===== src/rtl/noc_node_interface_if.sv =====
// Local-core and switch-port signals of one NoC endpoint.
// The slave modport is the node's view; master is the core/switch side.
interface noc_node_interface_if;
   logic [23:0] i_tx_payload;
   logic [7:0]  i_tx_dest;
   logic        i_tx_valid;
   logic        o_tx_ready;
   logic [31:0] o_data;
   logic        o_data_valid;
   logic        i_data_ready;
   logic [31:0] i_data;
   logic        i_data_valid;
   logic        o_data_ready;
   logic [23:0] o_rx_payload;
   logic        o_rx_valid;
   logic        i_rx_ready;

   modport slave (
      input  i_tx_payload, i_tx_dest, i_tx_valid, i_data_ready,
      input  i_data, i_data_valid, i_rx_ready,
      output o_tx_ready, o_data, o_data_valid, o_data_ready,
      output o_rx_payload, o_rx_valid
   );

   modport master (
      output i_tx_payload, i_tx_dest, i_tx_valid, i_data_ready,
      output i_data, i_data_valid, i_rx_ready,
      input  o_tx_ready, o_data, o_data_valid, o_data_ready,
      input  o_rx_payload, o_rx_valid
   );
endinterface


===== src/rtl/noc_node_interface.sv =====
// NoC endpoint: packs payloads into {dest,payload} flits, filters incoming flits by NodeId.
// One-cycle latency each way through a FIFO; readies depend only on FIFO occupancy.
module noc_node_interface_fifo #(
   parameter int Width = 32,
   parameter int Depth = 4
) (
   input  logic             clk_i,
   input  logic             rst_ni,
   input  logic             push_i,
   input  logic [Width-1:0] wdata_i,
   input  logic             pop_i,
   output logic [Width-1:0] rdata_o,
   output logic             full_o,
   output logic             empty_o
);
   localparam int AW = $clog2(Depth);

   logic [AW:0]      wr_ptr_q, wr_ptr_d, rd_ptr_q, rd_ptr_d;
   logic [Width-1:0] mem_q [Depth];
   logic             push, pop;

   // Extra pointer MSB distinguishes a full buffer from an empty one.
   assign empty_o = (wr_ptr_q == rd_ptr_q);
   assign full_o  = (wr_ptr_q[AW] != rd_ptr_q[AW]) &&
                    (wr_ptr_q[AW-1:0] == rd_ptr_q[AW-1:0]);
   assign push    = push_i && !full_o;
   assign pop     = pop_i && !empty_o;
   assign rdata_o = mem_q[rd_ptr_q[AW-1:0]];

   assign wr_ptr_d = wr_ptr_q + {{AW{1'b0}}, push};
   assign rd_ptr_d = rd_ptr_q + {{AW{1'b0}}, pop};

   always_ff @(posedge clk_i or negedge rst_ni) begin
      if (!rst_ni) begin
         wr_ptr_q <= '0;
         rd_ptr_q <= '0;
      end else begin
         wr_ptr_q <= wr_ptr_d;
         rd_ptr_q <= rd_ptr_d;
      end
   end

   always_ff @(posedge clk_i) begin
      if (push) mem_q[wr_ptr_q[AW-1:0]] <= wdata_i;
   end
endmodule

module noc_node_interface #(
   parameter int         DataWidth = 32,
   parameter logic [7:0] NodeId    = 8'd0,
   parameter int         TxDepth   = 4,
   parameter int         RxDepth   = 4
) (
   input  logic                 i_clk,
   input  logic                 i_reset_n,
   noc_node_interface_if.slave  bus,
   output logic [15:0]          o_tx_count,
   output logic [15:0]          o_rx_count,
   output logic [15:0]          o_drop_count
);
   logic [DataWidth-1:0] tx_flit, tx_head;
   logic                 tx_full, tx_empty, tx_push, tx_pop;
   logic                 rx_full, rx_empty, rx_hs, rx_match, rx_push, rx_pop, drop;
   logic [15:0]          tx_cnt_q, tx_cnt_d, rx_cnt_q, rx_cnt_d, drop_cnt_q, drop_cnt_d;

   assign tx_flit = {bus.i_tx_dest, bus.i_tx_payload};
   assign tx_push = bus.i_tx_valid && !tx_full;
   assign tx_pop  = !tx_empty && bus.i_data_ready;

   noc_node_interface_fifo #(.Width(DataWidth), .Depth(TxDepth)) u_tx_fifo (
      .clk_i(i_clk), .rst_ni(i_reset_n), .push_i(tx_push), .wdata_i(tx_flit),
      .pop_i(tx_pop), .rdata_o(tx_head), .full_o(tx_full), .empty_o(tx_empty)
   );

   assign bus.o_tx_ready   = !tx_full;
   assign bus.o_data       = tx_head;
   assign bus.o_data_valid = !tx_empty;

   // Misrouted flits are only consumed while the RX FIFO has room.
   assign rx_hs    = bus.i_data_valid && !rx_full;
   assign rx_match = (bus.i_data[31:24] == NodeId);
   assign rx_push  = rx_hs && rx_match;
   assign drop     = rx_hs && !rx_match;
   assign rx_pop   = !rx_empty && bus.i_rx_ready;

   noc_node_interface_fifo #(.Width(24), .Depth(RxDepth)) u_rx_fifo (
      .clk_i(i_clk), .rst_ni(i_reset_n), .push_i(rx_push), .wdata_i(bus.i_data[23:0]),
      .pop_i(rx_pop), .rdata_o(bus.o_rx_payload), .full_o(rx_full), .empty_o(rx_empty)
   );

   assign bus.o_data_ready = !rx_full;
   assign bus.o_rx_valid   = !rx_empty;

   function automatic logic [15:0] sat_inc(input logic [15:0] cnt, input logic inc);
      return (inc && cnt != 16'hFFFF) ? cnt + 16'd1 : cnt;
   endfunction

   assign tx_cnt_d   = sat_inc(tx_cnt_q, tx_pop);
   assign rx_cnt_d   = sat_inc(rx_cnt_q, rx_pop);
   assign drop_cnt_d = sat_inc(drop_cnt_q, drop);

   always_ff @(posedge i_clk or negedge i_reset_n) begin
      if (!i_reset_n) begin
         tx_cnt_q   <= '0;
         rx_cnt_q   <= '0;
         drop_cnt_q <= '0;
      end else begin
         tx_cnt_q   <= tx_cnt_d;
         rx_cnt_q   <= rx_cnt_d;
         drop_cnt_q <= drop_cnt_d;
      end
   end

   assign o_tx_count   = tx_cnt_q;
   assign o_rx_count   = rx_cnt_q;
   assign o_drop_count = drop_cnt_q;
endmodule


===== src/flat_wrapper.sv =====
// flat-port wrapper written by rule: the top's interface ports become plain ports
module noc_node_interface_flat 
#(
   parameter int         DataWidth = 32,
   parameter logic [7:0] NodeId    = 8'd0,
   parameter int         TxDepth   = 4,
   parameter int         RxDepth   = 4
)
  (i_clk, i_reset_n, o_tx_count, o_rx_count, o_drop_count, bus_i_tx_payload, bus_i_tx_dest, bus_i_tx_valid, bus_i_data_ready, bus_i_data, bus_i_data_valid, bus_i_rx_ready, bus_o_tx_ready, bus_o_data, bus_o_data_valid, bus_o_data_ready, bus_o_rx_payload, bus_o_rx_valid);
  noc_node_interface_if bus_i ();
  input  logic i_clk;
  input  logic i_reset_n;
  output logic [15:0] o_tx_count;
  output logic [15:0] o_rx_count;
  output logic [15:0] o_drop_count;
  input wire logic [$bits(bus_i.i_tx_payload)-1:0] bus_i_tx_payload;
  input wire logic [$bits(bus_i.i_tx_dest)-1:0] bus_i_tx_dest;
  input wire logic [$bits(bus_i.i_tx_valid)-1:0] bus_i_tx_valid;
  input wire logic [$bits(bus_i.i_data_ready)-1:0] bus_i_data_ready;
  input wire logic [$bits(bus_i.i_data)-1:0] bus_i_data;
  input wire logic [$bits(bus_i.i_data_valid)-1:0] bus_i_data_valid;
  input wire logic [$bits(bus_i.i_rx_ready)-1:0] bus_i_rx_ready;
  output wire logic [$bits(bus_i.o_tx_ready)-1:0] bus_o_tx_ready;
  output wire logic [$bits(bus_i.o_data)-1:0] bus_o_data;
  output wire logic [$bits(bus_i.o_data_valid)-1:0] bus_o_data_valid;
  output wire logic [$bits(bus_i.o_data_ready)-1:0] bus_o_data_ready;
  output wire logic [$bits(bus_i.o_rx_payload)-1:0] bus_o_rx_payload;
  output wire logic [$bits(bus_i.o_rx_valid)-1:0] bus_o_rx_valid;
  assign bus_i.i_tx_payload = bus_i_tx_payload;
  assign bus_i.i_tx_dest = bus_i_tx_dest;
  assign bus_i.i_tx_valid = bus_i_tx_valid;
  assign bus_i.i_data_ready = bus_i_data_ready;
  assign bus_i.i_data = bus_i_data;
  assign bus_i.i_data_valid = bus_i_data_valid;
  assign bus_i.i_rx_ready = bus_i_rx_ready;
  assign bus_o_tx_ready = bus_i.o_tx_ready;
  assign bus_o_data = bus_i.o_data;
  assign bus_o_data_valid = bus_i.o_data_valid;
  assign bus_o_data_ready = bus_i.o_data_ready;
  assign bus_o_rx_payload = bus_i.o_rx_payload;
  assign bus_o_rx_valid = bus_i.o_rx_valid;
  noc_node_interface #(.DataWidth(DataWidth), .NodeId(NodeId), .TxDepth(TxDepth), .RxDepth(RxDepth)) u_core (.i_clk(i_clk), .i_reset_n(i_reset_n), .bus(bus_i), .o_tx_count(o_tx_count), .o_rx_count(o_rx_count), .o_drop_count(o_drop_count));
endmodule

===== config.mk =====
export PLATFORM = asap7
export DESIGN_NAME = noc_node_interface_flat
export DESIGN_NICKNAME = d
export VERILOG_FILES = /design/src/rtl/noc_node_interface_if.sv /design/src/rtl/noc_node_interface.sv /design/src/flat_wrapper.sv
export SDC_FILE = /design/constraint.sdc
export NUM_CORES = 1
export LEC_CHECK = 0
export ABC_AREA = 1
export BUFFER_PORTS_ARGS = -buffer_cell BUFx4_ASAP7_75t_R
export CAP_MARGIN = 0
export CORE_ASPECT_RATIO = 0.7
export CORE_UTILIZATION = 64
export CORNER = BC
export CTS_CLUSTER_DIAMETER = 25
export DETAILED_ROUTE_END_ITERATION = 7
export PLACE_DENSITY = 0.88
export SLEW_MARGIN = 20
export SYNTH_ARGS = -nofsm -noshare
export SYNTH_HDL_FRONTEND = slang
export SYNTH_SLANG_ARGS = --single-unit

===== constraint.sdc =====
# times in ps, capacitances in fF
create_clock -name i_clk -period 620 [get_ports i_clk]
set_clock_uncertainty 10 [all_clocks]
set_input_delay 155 -clock i_clk [delete_from_list [all_inputs] [get_ports i_clk]]
set_output_delay 155 -clock i_clk [all_outputs]
set_load 2 [all_outputs]

==> results.json <==
{
  "status": "completed",
  "synth.distinct_cells": 29,
  "ir_drop_uv": 5250,
  "cts_root_buf": "BUFx8",
  "hold_viol": 0,
  "setup_violations": 0,
  "yosysWarnings": 1,
  "final.min_clock_period_ps": 519,
  "critical_path.slowest_cell": "DFFASRHQNx1",
  "ys_seq_area_share_pct": 43.0,
  "tightest_slew_ps": 254,
  "critPathKind": "reg -> out",
  "synth_area_leaders": "DFFHQNx1, NAND2x1, AO21x1",
  "synth_area_leader_cell": "DFFHQNx1",
  "hold_path.class": "reg -> reg",
  "tritoncts": "built",
  "grt_first_pass_wirelength_um": 6020,
  "cpLargestDelayFamily": "buffers and inverters",
  "ant_nets": 0,
  "worst_slack_ps": 101,
  "clockBufferDepth": 3,
  "async_flop_share_pct": 21.1,
  "cts_repair_resize_count": 0,
  "final_cell_area_sq_um": 229,
  "grt_max_degree": 68,
  "io_pins": 178,
  "path_cells": "INVx1, AO21x1, AO21x1, NAND2x1, BUFx4",
  "cts.clk_slew.worst_paths_ps": 22,
  "first_pass_iters": 4,
  "clock_latency_ps": 66,
  "fin_cells": 1845,
  "clock-sinks": 284,
  "fin_crit_sh_pct": 83.7,
  "crit_path_frequent_cell": "AO21x1",
  "drt_first_iter_violations": 357,
  "wl_per_cell_um": 2.03,
  "first_global_vias": 12500,
  "grt-ovfl-total": 0,
  "antenna_cells": 0,
  "areaGrowthSynthToFinish_pct": 11.6,
  "crit_required_ps": 455,
  "htree_levels": 1,
  "leakage_nw": 142,
  "power.total_mw": 3.33,
  "placedCellCount": 1814,
  "dp_slack_ps": 175,
  "row_count": 55,
  "synth_top_area_share_pct": 31.9,
  "fp.dieH_um": 17.0,
  "dp_hpwl_um": 2470,
  "worst-path-buf-inv": 2,
  "core_sq_um": 317,
  "drc_errors": 0,
  "cp_max_fo": 26,
  "start_util_pct": 64.7,
  "relSlewSlack_pct": 20.7,
  "gp_congestion": 0.553,
  "postSynthCellCount": 1558,
  "synth_area_sq_um": 205,
  "tns_ps": 0,
  "layout-drive-gt1-share_pct": 20.5,
  "drv_slew": 0,
  "hold_buffers": 0,
  "die_area_sq_um": 397,
  "viasPerCell": 7.35,
  "start_kind": "register",
  "power_density_nw_per_um2": 14600,
  "slowest_delay_ps": 102,
  "cts_buffers": 15,
  "cap_violations": 0,
  "synth_seq_cells": 284,
  "wl_um": 3740,
  "placed_area_sq_um": 221,
  "post_synth.cell_area_avg_sq_um": 0.132,
  "postCtsSetupBuffers": 0,
  "fmax_ghz": 1.93,
  "routed-via-count": 13600,
  "crit_path_end_kind": "output port",
  "rsz0062_at_grt": "no",
  "yosysMostFrequentCell": "NAND2x1",
  "die_w_um": 23.4,
  "numPortBuffers": 177,
  "grt_util_all_layers_pct": 11.2,
  "crit_arrival_ps": 354,
  "nets": 1797,
  "synth_ff_type": "DFFHQNx1",
  "synth_common_cells": "NAND2x1, AO21x1, DFFHQNx1, OAI21x1, INVx1"
}
## power breakdown
part / switching [mW] / internal [mW] / total (mW) / leakage, nW
combinational: 0.765 / 0.861 / 1.63 / 98.2
clock: 0.241 / 0.256 / 0.496 / 5.76
sequential: 0.174 / 1.04 / 1.21 / 37.8
## placed cells by master (no fill, tap or decap), drive strengths merged
cell       netlist  routed
OAI22            1       1
NAND2          460     460
OAI21           81      81
OR2              1       1
TIEHI            1      60
DFFASRHQN       60      60
AO21           325     325
XOR2            41      41
AOI211           1       1
NAND3            8       8
AND2             7       7
INV             81      85
BUF             97     211
AND3            11      11
OR4              2       2
DFFHQN         224     224
AND4             1       1
AOI21           14      14
NOR3             7       7
NOR2            59      59
OA21            68      68
XNOR2            8       8
## worst register-to-register path: stages (launching register included)
cell,delay (ps)
DFFASRHQNx1,46
BUFx3,50
XNOR2x2,42
NAND2x1,12
OA21x2,30
NAND2x2,17
NOR2x2,90
BUFx3,58
NAND2x1,11
OAI21x1,6
## cell families after synthesis
logic type | after synthesis | synth area share, %
other | 1 | 0.0213
xor gates and xnor gates | 49 | 3.84
buffers and inverters | 178 | 5.72
AOI/OAI and AO/OA | 490 | 22.8
DFF | 284 | 43.0
and+or+nand+nor | 556 | 24.6
## stage by stage
stage,hold slack [ps],util (%)
CTS,24.6,71.8
detailed placement,24.4,69.9
global placement,24.1,69.9
floorplan,23.4,-
finish,24.4,72.2
global route,25.0,72.2
## registers in the layout, indices dropped and copies added, names as in the netlist
name	cells
u_core.o_drop_count	16
u_core.o_rx_count	16
u_core.o_tx_count	16
u_core.u_rx_fifo.mem_q	96
u_core.u_rx_fifo.rd_ptr_q	3
u_core.u_rx_fifo.wr_ptr_q	3
u_core.u_tx_fifo.mem_q	128
u_core.u_tx_fifo.rd_ptr_q	3
u_core.u_tx_fifo.wr_ptr_q	3
## final cells by class
type                       instances  area [sq um]
clock buffer                      21          5.58
clock inverter                     4         0.350
fill                            1578          88.0
inverter                          81          3.57
multi-input combinational       1095           105
sequential                       284          88.1
tap                              110          3.21
tie                               60          2.62
timing repair buffer             190          20.1
## routing by layer
metal | up-vias | global-route usage [%] | wire, um
M5 | 0 | 2.05 | 116
M3 | 767 | 22.5 | 1790
M4 | 140 | 2.63 | 381
M2 | 7348 | 27.4 | 1450
M1 | 5302 | - | -
M7 | - | 0 | 0
M6 | 0 | 0 | 0
## final timing paths
| kind | end | depth (start not counted) | slack, ps | from |
|---|---|---|---|---|
| setup / recovery | bus_o_rx_payload[4] | 5 | 101 | u_core.u_rx_fifo.rd_ptr_q[1]$_DFF_PN0_ |
| hold / removal | u_core.u_tx_fifo.mem_q[3][18]$_DFFE_PP_ | 1 | 24 | u_core.u_tx_fifo.mem_q[3][18]$_DFFE_PP_ |
| setup reg to reg | u_core.u_tx_fifo.mem_q[1][3]$_DFFE_PP_ | 9 | 239 | u_core.u_tx_fifo.rd_ptr_q[0]$_DFF_PN0_ |
| hold reg to reg | u_core.u_tx_fifo.mem_q[3][18]$_DFFE_PP_ | 1 | 24 | u_core.u_tx_fifo.mem_q[3][18]$_DFFE_PP_ |
| max in group asynchronous | u_core.o_drop_count[3]$_DFFE_PN0P_ | 1 | 468 | i_reset_n |
| min in group asynchronous | u_core.o_tx_count[8]$_DFFE_PN0P_ | 1 | 97 | i_reset_n |
Note: power is estimated with default switching activity, not from simulation.
